## config.mk

```make
export PLATFORM = asap7
export DESIGN_NAME = inst_cache_ctrl
export DESIGN_NICKNAME = d
export VERILOG_FILES = /design/src/rtl/icache_pkg.sv /design/src/rtl/inst_cache_ctrl.sv
export SDC_FILE = /design/constraint.sdc
export NUM_CORES = 1
export LEC_CHECK = 0
export BUFFER_PORTS_ARGS = -buffer_cell BUFx2_ASAP7_75t_R
export CAP_MARGIN = 25
export CORE_ASPECT_RATIO = 0.9
export CORE_MARGIN = 0.5
export CORE_UTILIZATION = 56
export CORNER = TC
export CTS_BUF_LIST = BUFx2_ASAP7_75t_R BUFx4_ASAP7_75t_R BUFx8_ASAP7_75t_R
export CTS_CLUSTER_SIZE = 14
export DETAILED_ROUTE_END_ITERATION = 6
export HOLD_SLACK_MARGIN = 8.0
export PLACE_DENSITY = 0.89
export SLEW_MARGIN = 20
export SYNTH_ARGS = -nofsm -noshare
export SYNTH_HDL_FRONTEND = slang
export SYNTH_SLANG_ARGS = --single-unit
```

## constraint.sdc

```tcl
# times in ps, capacitances in fF
create_clock -name clk -period 830 [get_ports clk]
set_clock_uncertainty 10 [all_clocks]
set_input_delay 41.5 -clock clk [delete_from_list [all_inputs] [get_ports clk]]
set_output_delay 41.5 -clock clk [all_outputs]
set_load 5 [all_outputs]
```

## src/rtl/icache_pkg.sv

```systemverilog
// Shared types and address-split helpers for the direct-mapped instruction cache.
// Geometry: 16 one-word lines, byte address split as tag[31:6] | index[5:2] | byte[1:0].
package icache_pkg;

  localparam int ICACHE_INDEX = 4;
  localparam int ICACHE_SIZE  = 1 << ICACHE_INDEX;
  localparam int ITAGLSB      = ICACHE_INDEX + 2;
  localparam int ITAGMSB      = 31;
  localparam int TAG_W        = ITAGMSB - ITAGLSB + 1;
  localparam int WADDR_W      = ITAGMSB - 1;

  typedef enum logic [2:0] {
    S_IDLE,
    S_LOOKUP,
    S_MISS,
    S_FILL,
    S_RESP,
    S_FLUSH
  } icache_state_t;

  // Helpers take the word address (byte address >> 2), so every bit they see is used.
  function automatic logic [TAG_W-1:0] addr_tag(input logic [WADDR_W-1:0] waddr);
    return waddr[WADDR_W-1:ITAGLSB-2];
  endfunction

  function automatic logic [ICACHE_INDEX-1:0] addr_index(input logic [WADDR_W-1:0] waddr);
    return waddr[ITAGLSB-3 -: ICACHE_INDEX];
  endfunction

endpackage

```

## src/rtl/inst_cache_ctrl.sv

```systemverilog
// Direct-mapped instruction-cache controller: tag compare on fetch, single-line refill
// from memory on a miss, whole-cache invalidation on flush, saturating hit/miss counters.
//
// Handshakes: a fetch is accepted on a rising edge where cpu_req_valid && cpu_req_ready;
// cpu_resp_valid is a one-cycle pulse with no backpressure. mem_req is a level held with
// a stable mem_addr until the edge where mem_ack is high; mem_ack outside MISS is ignored.
module inst_cache_ctrl
  import icache_pkg::*;
#(
  parameter int ADDR_W = 32,
  parameter int DATA_W = 32,
  parameter int CNT_W  = 32
) (
  input  logic                    clk,
  input  logic                    rst,
  input  logic                    cpu_req_valid,
  output logic                    cpu_req_ready,
  input  logic [ADDR_W-1:0]       cpu_req_addr,
  output logic                    cpu_resp_valid,
  output logic [DATA_W-1:0]       cpu_resp_data,
  input  logic                    flush_req,
  output logic                    flush_done,
  output logic                    tag_we,
  output logic [ICACHE_INDEX-1:0] tag_index,
  output logic                    tag_valid_in,
  output logic [TAG_W-1:0]        tag_in,
  input  logic                    tag_valid_out,
  input  logic [TAG_W-1:0]        tag_out,
  output logic                    dat_we,
  output logic [DATA_W-1:0]       dat_wdata,
  input  logic [DATA_W-1:0]       dat_rdata,
  output logic                    mem_req,
  output logic [ADDR_W-1:0]       mem_addr,
  input  logic                    mem_ack,
  input  logic [DATA_W-1:0]       mem_rdata,
  output logic [CNT_W-1:0]        hit_cnt,
  output logic [CNT_W-1:0]        miss_cnt,
  output icache_state_t           dbg_state_o
);

  icache_state_t           state_q, state_d;
  logic [ADDR_W-3:0]       waddr_q, waddr_d;
  logic [DATA_W-1:0]       line_q, line_d;
  logic [ICACHE_INDEX-1:0] flush_cnt_q, flush_cnt_d;
  logic                    flush_done_q, flush_done_d;
  logic [CNT_W-1:0]        hit_cnt_q, hit_cnt_d;
  logic [CNT_W-1:0]        miss_cnt_q, miss_cnt_d;
  logic                    lookup_hit;
  logic                    unused_addr_lsb;

  // Fetches are word granular; the byte offset never reaches the cache.
  assign unused_addr_lsb = ^cpu_req_addr[1:0];

  assign lookup_hit = (state_q == S_LOOKUP) && tag_valid_out &&
                      (tag_out == addr_tag(waddr_q));

  always_comb begin
    state_d      = state_q;
    waddr_d      = waddr_q;
    line_d       = line_q;
    flush_cnt_d  = flush_cnt_q;
    flush_done_d = 1'b0;
    hit_cnt_d    = hit_cnt_q;
    miss_cnt_d   = miss_cnt_q;
    case (state_q)
      S_IDLE: begin
        if (flush_req) begin
          flush_cnt_d = '0;
          state_d     = S_FLUSH;
        end else if (cpu_req_valid) begin
          waddr_d = cpu_req_addr[ADDR_W-1:2];
          state_d = S_LOOKUP;
        end
      end
      S_LOOKUP: begin
        if (lookup_hit) begin
          line_d    = dat_rdata;
          hit_cnt_d = (&hit_cnt_q) ? hit_cnt_q : hit_cnt_q + 1'b1;
          state_d   = S_IDLE;
        end else begin
          miss_cnt_d = (&miss_cnt_q) ? miss_cnt_q : miss_cnt_q + 1'b1;
          state_d    = S_MISS;
        end
      end
      S_MISS: begin
        if (mem_ack) begin
          line_d  = mem_rdata;
          state_d = S_FILL;
        end
      end
      S_FILL: state_d = S_RESP;
      S_RESP: state_d = S_IDLE;
      S_FLUSH: begin
        flush_cnt_d = flush_cnt_q + 1'b1;
        // The cache size is a power of two, so the last index is all-ones.
        if (&flush_cnt_q) begin
          flush_done_d = 1'b1;
          state_d      = S_IDLE;
        end
      end
      default: state_d = S_IDLE;
    endcase
  end

  always_ff @(posedge clk) begin
    if (rst) begin
      state_q      <= S_IDLE;
      waddr_q      <= '0;
      line_q       <= '0;
      flush_cnt_q  <= '0;
      flush_done_q <= 1'b0;
      hit_cnt_q    <= '0;
      miss_cnt_q   <= '0;
    end else begin
      state_q      <= state_d;
      waddr_q      <= waddr_d;
      line_q       <= line_d;
      flush_cnt_q  <= flush_cnt_d;
      flush_done_q <= flush_done_d;
      hit_cnt_q    <= hit_cnt_d;
      miss_cnt_q   <= miss_cnt_d;
    end
  end

  assign cpu_req_ready  = (state_q == S_IDLE) && !flush_req;
  // A hit must answer in the lookup cycle, so its data bypasses the line register.
  assign cpu_resp_valid = lookup_hit || (state_q == S_RESP);
  assign cpu_resp_data  = lookup_hit ? dat_rdata : line_q;
  assign flush_done     = flush_done_q;

  assign tag_we       = (state_q == S_FILL) || (state_q == S_FLUSH);
  assign dat_we       = (state_q == S_FILL);
  assign tag_valid_in = (state_q == S_FILL);
  assign tag_in       = (state_q == S_FILL) ? addr_tag(waddr_q) : '0;
  assign tag_index    = (state_q == S_FLUSH) ? flush_cnt_q : addr_index(waddr_q);
  assign dat_wdata    = line_q;

  assign mem_req  = (state_q == S_MISS);
  assign mem_addr = {waddr_q, 2'b00};

  assign hit_cnt     = hit_cnt_q;
  assign miss_cnt    = miss_cnt_q;
  assign dbg_state_o = state_q;

endmodule

```

Yosys cells after proc, flatten, opt, wreduce, memory -nomap -nowiden
Cells that the tools add are included.
{"block": "classes", "addsub": 3, "eq_ne": 10, "muxes": 14, "n_bitwise": 5, "n_reduce_logical": 19}
{"operator": "$add 32x1->32 const B", "n": 2}
{"operator": "$mux 32", "n": 2}
{"operator": "$pmux 32 s2", "n": 1}
{"operator": "$reduce_and 32->1", "n": 2}
{"operator": "$eq 26x26->1", "n": 1}
{"operator": "$mux 26", "n": 1}
{"operator": "$pmux 3 s5", "n": 1}
{"operator": "$mux 3", "n": 4}
{"operator": "$reduce_and 3->1", "n": 4}
{"operator": "$mux 4", "n": 2}
{"operator": "$pmux 4 s2", "n": 1}
{"operator": "$eq 3x2->1 const B", "n": 2}
{"operator": "$eq 3x3->1 const B", "n": 2}
{"operator": "$not 1->1", "n": 5}
{"operator": "$add 4x1->4 const B", "n": 1}
{"operator": "$ne 2x2->1 const B", "n": 2}
{"operator": "$reduce_and 2->1", "n": 2}
{"operator": "$reduce_and 4->1", "n": 1}
{"operator": "$reduce_bool 2->1", "n": 2}
{"operator": "$eq 3x1->1 const B", "n": 1}
{"operator": "$logic_and 1x1->1", "n": 3}
{"operator": "$logic_not 3->1", "n": 1}
{"operator": "$ne 3x3->1 const B", "n": 1}
{"operator": "$logic_or 1x1->1", "n": 2}
{"operator": "other kinds (5)", "n": 5}
{"block": "totals", "register_bits": 134, "input_bits": 128, "output_inout_bits": 200, "word_cells": 58}

Longest topological paths before layout
Gate-level depths: netlist (run 1).
{"block": "logic_depth", "word_depth": 5, "depth_mapped": 10, "mapped_depth_nobuf": 7}

Worst setup path before layout (run 1)
OpenSTA, ideal clock, no wires.
{"block": "synth_timing", "path_kind": "register to register", "start": "register miss_cnt_q[0], in the netlist miss_cnt[0]", "end": "register miss_cnt_q[30], in the netlist miss_cnt[30]", "arrival_ps": 358.3, "required_time_ps": 799.8, "path_slack_ps": 441.5, "stages_incl_launch_ff": 8, "n_path_buf": 1, "path_cell_list": "DFFHQNx1 > OR5x1 > OR5x1 > OR4x2 > OR4x2 > BUFx6f > OAI21x1 > AND3x2"}
{"block": "synth_via", "elab_chain_cells": 3, "word_cells_on_any_way": 4, "cone_classes": "1 x add/sub; 1 x bitwise; 2 x reduce/logical"}
{"element": "start: declaration", "line_no": "inst_cache_ctrl.sv:47", "rtl": "logic [CNT_W-1:0] miss_cnt_q, miss_cnt_d;"}
{"element": "start signal: assignment", "line_no": "inst_cache_ctrl.sv:121", "rtl": "miss_cnt_q <= miss_cnt_d;"}
{"element": "branches (longest 3 deep; another with $add 32x1->32)"}
Several ways; the timed one is not identified.
A chain may end at the register's enable or synchronous reset.

Worst setup path in the final report (run 1)
{"block": "layout_timing", "start": "register state_q[0], in the netlist dbg_state_o[0]", "end": "output cpu_resp_data[12]"}
{"block": "layout_via", "elab_chain_cells": 4}
{"element": "start: declaration", "line_no": "inst_cache_ctrl.sv:41", "rtl": "icache_state_t state_q, state_d;"}
{"element": "start signal: assignment", "line_no": "inst_cache_ctrl.sv:115", "rtl": "state_q <= state_d;"}
{"element": "$eq 3x1->1", "line_no": "inst_cache_ctrl.sv:54", "rtl": "assign lookup_hit = (state_q == S_LOOKUP) && tag_valid_out &&"}
{"element": "$logic_and 1x1->1 (2 in series)", "line_no": "inst_cache_ctrl.sv:54"}
{"element": "$mux 32"}
{"element": "end: declaration", "line_no": "inst_cache_ctrl.sv:20", "rtl": "output logic [DATA_W-1:0] cpu_resp_data,"}
Every way passes these cells.

==> impl_metrics.toml, run 1 <==
[run_status]
status = "finished clean"

[power_and_ir_drop]
p_leak_nw = 143
peakVddDrop_uv = 1930
seqPwrFrac_pct = 35.4
switching_share_pct = 37.7
p_per_area_mw_per_mm2 = 4620
pwr-share-clk_pct = 25.6
p_switching_mw = 0.248
pwr-share-comb_pct = 39.0
intPower_mw = 0.409

[yosys]
yosysTopAreaCell = "DFFHQNx1"
synth-main-ff-cell = "DFFHQNx1"
synth_area_leaders = "DFFHQNx1 36%, OA211x2 8.3%, AND3x1 7.8%, AO21x1 5.9%, INVx1 5.7%"
ys_seq_area_share_pct = 36.2
ys_seq_elements = 134
syn-cell-area_um2 = 108
yosys_warnings = 1
synth_area_per_cell_um2 = 0.120
synth_top_area_share_pct = 36.2
synthCells = 901
yosys.cell_types.count = 34
ys_async_sr_fraction_pct = 0

[sta]
rsz0062_at_grt = "false"
slew_viol_final = 0
setup_violations = 0
final.min_clock_period_ps = 574
worstMarginPinSlew_ps = 250
hold_viol = 0
setup_slack_ps = 256
fin_hold_ws_ps = 11.3
fmax_mhz = 1740
slew_headroom_pct = 21.7
timing.final.crit_share_pct = 69.1
tns_ps = 0

[finish]
fill_cells = 924
fin_area_um2 = 142
final_util_pct = 75.3
multiInputGateArea_um2 = 57.7
synthToLayoutAreaGrowth_pct = 32.0
layout.nets = 1400
ff_latch_area_um2 = 39.1
antennaDiodeCount = 0
drive_gt1_share_pct = 50.0

[clock_tree]
postCtsSetupBuffers = 0
clkSlewWorstSetupHoldPaths_ps = 18
cts_root_buffer = "BUFx4"
clk_latency_ps = 79
htree_levels = 4
cts_resized = 0
clock_sinks = 134
cts_tree = "built"
clock_path_buffers = 2
numCtsBuffers = 17

[critical_path]
critPathMaxStageDelay_ps = 92
cp-start-kind = "flip-flop"
required_ps = 779
path_class = "reg -> out"
worstPathArrival_ps = 522
cp_max_fo = 35
cp_slowest_cell = "AND5x2"
critical_path.cell_chain = "INVx1 > AND3x1 > AND5x2 > NAND2x1 > BUFx3 > AO21x1 > BUFx2"
endpoint_kind = "primary output"

[routing]
vias = 10000
drt_wl_total_mm = 2.80
routed_via_density = 7.25
wl_per_cell_um = 2.03
first_pass_iters = 4
antenna_left = 0
drt_iter0_markers = 183
drc = 0

[floorplan]
start_util_pct = 57.1
pin_count = 328
design.core.area_um2 = 189
die_x_um = 15.6
die-area_um2 = 221
fp.dieH_um = 14.2
rows = 48

[placed_design]
dp_worst_setup_slack_ps = 316
gp_congestion = 0.573
io_buffers = 323
place_area_um2 = 131
place_hpwl_mm = 1.98

[grt]
grt_overflow = 0
grt_pass1_vias = 9214
grt_max_degree = 48
grt_pass1_wl_mm = 4.31
track_usage_pct = 14.9

[worst_hold_path]
hold_class = "in -> reg"

[job]
maxCapViolations = 0
flip-flops by register name (all words and copies together) (netlist names):
name and count:
dat_wdata 32, waddr_q 30, flush_done 1, flush_cnt_q 4
dbg_state_o 3, miss_cnt 32, hit_cnt 32
worst max-delay path, delay by kind of cell, from the launching register on:
kind | cells | cell delay [ps]
AO/OA/AOI/OAI | 1 | 37
buffers and inverters | 3 | 116
flip-flops | 1 | 84
AND/OR/NAND/NOR | 3 | 196
final timing paths:
check,cells past startpoint,startpoint,slack (ps),to
worst max register to register,8,dbg_state_o[0],317,hit_cnt[11]
worst min register to register,1,hit_cnt[31],48,hit_cnt[31]
worst min-delay path,4,dat_rdata[20],11,dat_wdata[20]
worst max-delay path,7,dbg_state_o[0],256,cpu_resp_data[12]
cells by family after synthesis:
family | after synthesis | share of synthesized area (%)
AO/OA/AOI/OAI | 225 | 21.9
XOR/XNOR | 36 | 5.35
buffers and inverters | 205 | 10.2
flip-flops | 134 | 36.2
other | 1 | 0.0406
AND/OR/NAND/NOR | 300 | 26.2
layer usage:
| metal | vias up | track usage (%) | routed length (µm) |
|---|---|---|---|
| M7 | - | 0 | 0 |
| M2 | 5130 | 32.8 | 967 |
| M1 | 3858 | - | - |
| M3 | 847 | 30.3 | 1320 |
| M6 | 0 | 0 | 0 |
| M5 | 0 | 4.08 | 127 |
| M4 | 175 | 5.41 | 389 |
layout by cell type (no fill, tap or decap), types with 21 or more instances in the layout:
cell      Yosys  layout
OA21x2       43      43
OA211x2      77      77
OAI21x1      21      21
DFFHQNx1    134     134
NAND2x1      37      37
AO21x1       73      73
AND3x1       96      96
OR3x1        67      67
INVx1       140     139
XOR2x2       23      23
OR4x1        25      25
BUFx2        62     407
cells in the mapped netlist (all sizes together), types with 13 or more instances:
master	instances
NAND2	37
DFFHQN	134
OR5	14
AND3	97
INV	140
BUF	65
XOR2	23
XNOR2	13
AND2	16
AO21	73
OR2	13
OR4	28
OA211	77
OA21	43
OR3	67
OAI21	21
per-stage QoR:
stage / total power, mW / std cells
2_1_floorplan: 0.437 / 902
3_3_place_gp: 0.480 / 1261
3_5_place_dp: 0.487 / 1265
4_1_cts: 0.655 / 1365
5_1_grt: 0.674 / 1381
6_report: 0.657 / 1381
power groups by stage:
| stage | Combinational [mW] | Clock, mW | Sequential, mW |
|---|---|---|---|
| after floorplan | 0.202 | 0 | 0.235 |
| after global placement | 0.240 | 0 | 0.239 |
| after detailed placement | 0.247 | 0 | 0.240 |
| after CTS | 0.253 | 0.169 | 0.233 |
| after global routing | 0.266 | 0.175 | 0.233 |
| final | 0.257 | 0.168 | 0.233 |
repair_timing:
action                                 4_1_cts  5_1_grt
endpoints found under the hold margin       46       16
hold buffers                                68       16
setup endpoints to repair                    0        0
area by class of cell:
class / instances / area share (%)
Tap cell: 96 / 1.97
Sequential cell: 134 / 27.4
Clock buffer: 18 / 2.16
Multi-Input combinational cell: 561 / 40.5
Tie cell: 2 / 0.0615
Timing Repair Buffer: 416 / 21.8
Inverter: 140 / 4.31
Clock inverter: 14 / 1.73
No activity file was read; power rests on OpenSTA's default activity.
==> run 2: changes to the inputs <==
--- a/config.mk
+++ b/config.mk
@@ -9,13 +9,13 @@
 export CAP_MARGIN = 25
 export CORE_ASPECT_RATIO = 0.9
 export CORE_MARGIN = 0.5
-export CORE_UTILIZATION = 56
+export CORE_UTILIZATION = 47
 export CORNER = TC
 export CTS_BUF_LIST = BUFx2_ASAP7_75t_R BUFx4_ASAP7_75t_R BUFx8_ASAP7_75t_R
 export CTS_CLUSTER_SIZE = 14
 export DETAILED_ROUTE_END_ITERATION = 6
 export HOLD_SLACK_MARGIN = 8.0
-export PLACE_DENSITY = 0.89
+export PLACE_DENSITY = 0.8
 export SLEW_MARGIN = 20
 export SYNTH_ARGS = -nofsm -noshare
 export SYNTH_HDL_FRONTEND = slang
==> constraint.sdc (replaced) <==
# times in ps, capacitances in fF
create_clock -name clk -period 505 [get_ports clk]
set_clock_uncertainty 10 [all_clocks]
set_input_delay 25.25 -clock clk [delete_from_list [all_inputs] [get_ports clk]]
set_output_delay 25.25 -clock clk [all_outputs]
set_load 5 [all_outputs]
==> run 2 against run 1 <==
Effect of this change:
- global-route usage down 1.7 points
- first-iteration DRC count grew 15%
- via count increased by 3.7%
- die area rose by 18%
- critical endpoint is now cpu_resp_data[13]
- largest power group unchanged
- highest routed layer unchanged
==> impl_metrics.toml, run 2 (synthesis gave the netlist of run 1 again) <==
[critical_path]
worstPathArrival_ps = 436
crit_start = "dbg_state_o[0]"
rr_startpoint = "miss_cnt[0]"
reg2reg_slack_ps = 76
ff2ff_path_depth = 7
path_class = "reg -> out"
endpoint_kind = "primary output"
timing.rr.end = "miss_cnt[24]"
critPathMaxStageDelay_ps = 83
critical_path.cell_chain = "INVx1 > AND3x1 > AND5x2 > NAND2x2 > BUFx3 > AO21x1 > BUFx2"
cp-start-kind = "flip-flop"
required_ps = 470
cp_slowest_cell = "DFFHQNx1"
cp_max_fo = 26

[finish]
fill_cells = 1187
synthToLayoutAreaGrowth_pct = 37.5
layout.nets = 1483
final_cell_mix = "490 x BUFx2, 139 x INVx1, 134 x DFFHQNx1, 96 x AND3x1, 77 x OA211x2"
final_common_cell = "BUFx2"
ff_latch_area_um2 = 39.1
drive_gt1_share_pct = 53.1
multiInputGateArea_um2 = 57.7
fin_area_um2 = 148
antennaDiodeCount = 0

[grt]
global_route.usage.m2_pct = 29.5
grt_overflow = 0
grt_pass1_vias = 9542
grt_use_m3_pct = 25.8
grt.busiest_layer = "M2"
m4_usage_pct = 5.79
track_usage_pct = 13.2
grt_pass1_wl_mm = 4.47
grt_max_degree = 89

[sta]
slew_viol_final = 0
tns_ps = 0
worstMarginPinSlew_ps = 220
setup_violations = 0
rsz0062_at_grt = "false"
fmax_mhz = 2120
hold_viol = 0
timing.final.crit_share_pct = 93.2
final.min_clock_period_ps = 471
slew_headroom_pct = 31.2
setup_slack_ps = 34.2

[placed_design]
dp_worst_setup_slack_ps = 81.2
io_buffers = 323
place_area_um2 = 131
place_hpwl_mm = 1.99
gp_congestion = 0.585

[routing]
antenna_left = 0
drt_wl_total_mm = 2.91
wirelength_m2_mm = 1.04
drc = 0
routed_via_density = 7.05
vias = 10400
wl_per_cell_um = 1.97
routed-wl-m4_um = 402
m3_length_mm = 1.36
drt_iter0_markers = 210
first_pass_iters = 4

[floorplan]
rows = 53
fp.dieH_um = 15.4
die-area_um2 = 261
start_util_pct = 47.5
design.core.area_um2 = 227
pin_count = 328
die_x_um = 17.0

[clock_tree]
numCtsBuffers = 17
clock_sinks = 134
cts_tree = "built"
clkSlewWorstSetupHoldPaths_ps = 20
postCtsSetupBuffers = 0
clk_latency_ps = 80
htree_levels = 4
clock_path_buffers = 2
cts_root_buffer = "BUFx4"

[worst_hold_path]
min-delay-start = "cpu_req_addr[16]"
whs_path_depth = 5
hold_class = "in -> reg"
holdPathEnd = "waddr_q[14]"

[power_and_ir_drop]
p_leak_nw = 152
peakVddDrop_uv = 2860
p_per_area_mw_per_mm2 = 7470

[job]
maxCapViolations = 0

[run_status]
status = "finished clean"
[run 2: layer usage]
| metal | share of wire [%] | vias up |
|---|---|---|
| M1 | - | 4024 |
| M2 | 36 | 5346 |
| M3 | 47 | 838 |
| M4 | 14 | 177 |
| M5 | 3.8 | 0 |
| M6 | 0 | 0 |
| M7 | 0 | - |
[run 2: timing repair]
action	CTS	global route
endpoints found under the setup margin	0	26
endpoints found under the hold margin	74	0
resized for setup	0	1
hold buffers	167	0
[run 2: report_power, final]
group          switching [mW]  internal [mW]
clock network           0.145          0.139
logic                   0.248          0.192
registers              0.0220          0.360
[run 2: layout make-up]
| class | instances | share of cell area [%] |
|---|---|---|
| inverters | 140 | 4.14 |
| tie cells | 2 | 0.0590 |
| well taps | 106 | 2.09 |
| clock inverters | 13 | 1.49 |
| flip-flops and latches | 134 | 26.4 |
| clock buffers | 19 | 2.19 |
| multi-input cells | 561 | 39.0 |
| repair buffers | 499 | 24.7 |
[run 2: critical path: cells and delay by family (launching register included)]
family	cells	cell delay [ps]
AOI/OAI and AO/OA	1	36
and+or+nand+nor	3	123
DFF	1	83
buffers and inverters	3	107
[run 2: worst max-delay path by stage]
| stage | end | slack (ps) |
|---|---|---|
| after floorplan | miss_cnt[30] | 117 |
| after global placement | miss_cnt[30] | 82 |
| after detailed placement | miss_cnt[30] | 81 |
| after CTS | cpu_resp_data[31] | 14 |
| after global routing | cpu_resp_data[31] | 14 |
| final | cpu_resp_data[13] | 34 |
[run 2: per-stage QoR]
step / util, % / cells / hold WS (ps) / power, mW
floorplan: - / 902 / 22.3 / 0.719
global placement: 57.5 / 1275 / 46.7 / 0.794
detailed placement: 57.5 / 1275 / 47.2 / 0.798
CTS: 65.2 / 1474 / 15.3 / 1.11
global route: 65.2 / 1474 / 12.2 / 1.14
finish: 65.2 / 1474 / 17.2 / 1.11
==> run 3: changes to the inputs <==
==> constraint.sdc (replaced) <==
# times in ps, capacitances in fF
create_clock -name clk -period 505 [get_ports clk]
set_clock_uncertainty 10 [all_clocks]
set_input_delay 50.5 -clock clk [delete_from_list [all_inputs] [get_ports clk]]
set_output_delay 50.5 -clock clk [all_outputs]
set_load 5 [all_outputs]
==> run 3 against run 2 <==
Effect of this change:
- sequential power about the same
- first-iteration DRC count up 6.7%
- total power down 3.4%
- critical path depth unchanged
- register-to-register slack about the same
- utilization down 3.8 points
- largest power group unchanged
==> impl_metrics.toml, run 3 (synthesis gave the netlist of run 1 again) <==
[power_and_ir_drop]
peakVddDrop_uv = 4590
p_leak_nw = 141
p_per_area_mw_per_mm2 = 7660

[clock_tree]
cts_tree = "built"
clkSlewWorstSetupHoldPaths_ps = 17
htree_levels = 4
clock_sinks = 134
numCtsBuffers = 17
postCtsSetupBuffers = 0
cts_root_buffer = "BUFx4"
clk_latency_ps = 79
clock_path_buffers = 2

[grt]
grt_max_degree = 59
track_usage_pct = 12.2
grt_pass1_wl_mm = 4.14
grt_overflow = 0
grt_pass1_vias = 8817

[floorplan]
die_x_um = 17.0
rows = 53
fp.dieH_um = 15.4
design.core.area_um2 = 227
start_util_pct = 47.5
pin_count = 328
die-area_um2 = 261

[worst_hold_path]
hold_class = "in -> reg"
whs_path_depth = 3

[placed_design]
dp_worst_setup_slack_ps = 79.3
gp_congestion = 0.584
io_buffers = 323
place_hpwl_mm = 1.98
placed_cells = 1276

[sta]
setup_slack_ps = 19.0
timing.final.crit_share_pct = 96.2
fin_hold_ws_ps = 12.8
hold_viol = 0
worstMarginPinSlew_ps = 217
tns_ps = 0
slew_headroom_pct = 32.2
rsz0062_at_grt = "false"
fmax_mhz = 2060
slew_viol_final = 0
setup_violations = 0
final.min_clock_period_ps = 486

[finish]
drive_gt1_share_pct = 49.1
ff_latch_area_um2 = 39.1
antennaDiodeCount = 0
synthToLayoutAreaGrowth_pct = 29.5
multiInputGateArea_um2 = 57.7
layout.nets = 1377
fin_cells = 1368
fill_cells = 1226
final_cell_mix = "384 x BUFx2, 139 x INVx1, 133 x DFFHQNx1, 96 x AND3x1, 77 x OA211x2"
final_util_pct = 61.5
final_common_cell = "BUFx2"

[routing]
first_pass_iters = 4
wl_per_cell_um = 1.99
drt_wl_total_mm = 2.72
antenna_left = 0
routed_via_density = 7.17
drc = 0
drt_iter0_markers = 224
vias = 9808

[job]
maxCapViolations = 0

[critical_path]
path_class = "reg -> out"
endpoint_kind = "primary output"
worstPathArrival_ps = 425
required_ps = 445
cp-start-kind = "flip-flop"
cp_max_fo = 33
ff2ff_path_depth = 7

[run_status]
status = "finished clean"
[run 3: changes by cell type in the layout (fill, tap and decap cells not counted), sizes merged]
cell | previous run | this run
INV | 149 | 151
BUF | 518 | 413
CKINVDC | 4 | 1
[run 3: final cells by class]
type	count	share of cell area [%]
multi-input combinational	561	41.3
sequential	134	28.0
timing repair buffer	393	20.7
inverter	140	4.40
clock buffer	20	2.38
tap	106	2.21
clock inverter	12	0.982
tie	2	0.0626
[run 3: power by group]
group	total [mW]	switching, mW	internal (mW)
Clock	0.274	0.135	0.139
Combinational	0.413	0.240	0.173
Sequential	0.383	0.0219	0.361
[run 3: layer usage]
metal,GRT usage (%),wire [µm],vias up
M6,0,0,0
M1,-,-,3812
M3,22.9,1230,775
M7,0,0,-
M5,3.33,108,0
M2,28.6,1010,5054
M4,4.86,374,167
[run 3: timing repair]
item,in CTS,in global routing
gates resized for setup,0,1
hold buffers,40,20
setup endpoints to repair,0,2
endpoints found under the hold margin,39,20
[run 3: worst max-delay path, cell delays in order, from the launching register on]
cell and delay (ps):
DFFHQNx2 82, INVx1 21, AND3x1 42, AND5x2 49, BUFx3 44, AND3x1 38, AO21x1 23, BUFx2 32
[run 3: path summary, 6_finish.rpt]
| path | from | endpoint | slack, ps |
|---|---|---|---|
| worst max register to register | miss_cnt[0] | miss_cnt[30] | 75 |
| worst min-delay path | cpu_req_addr[3] | waddr_q[1] | 13 |
| worst min register to register | hit_cnt[31] | hit_cnt[31] | 47 |
| worst max-delay path | dbg_state_o[0] | cpu_resp_data[31] | 19 |
[run 3: stage by stage]
stage                     cell area [µm²]  total power, mW
after floorplan                       108            0.719
after CTS                             138             1.07
final                                 140             1.07
after global placement                131            0.794
after detailed placement              131            0.797
after global routing                  140             1.10
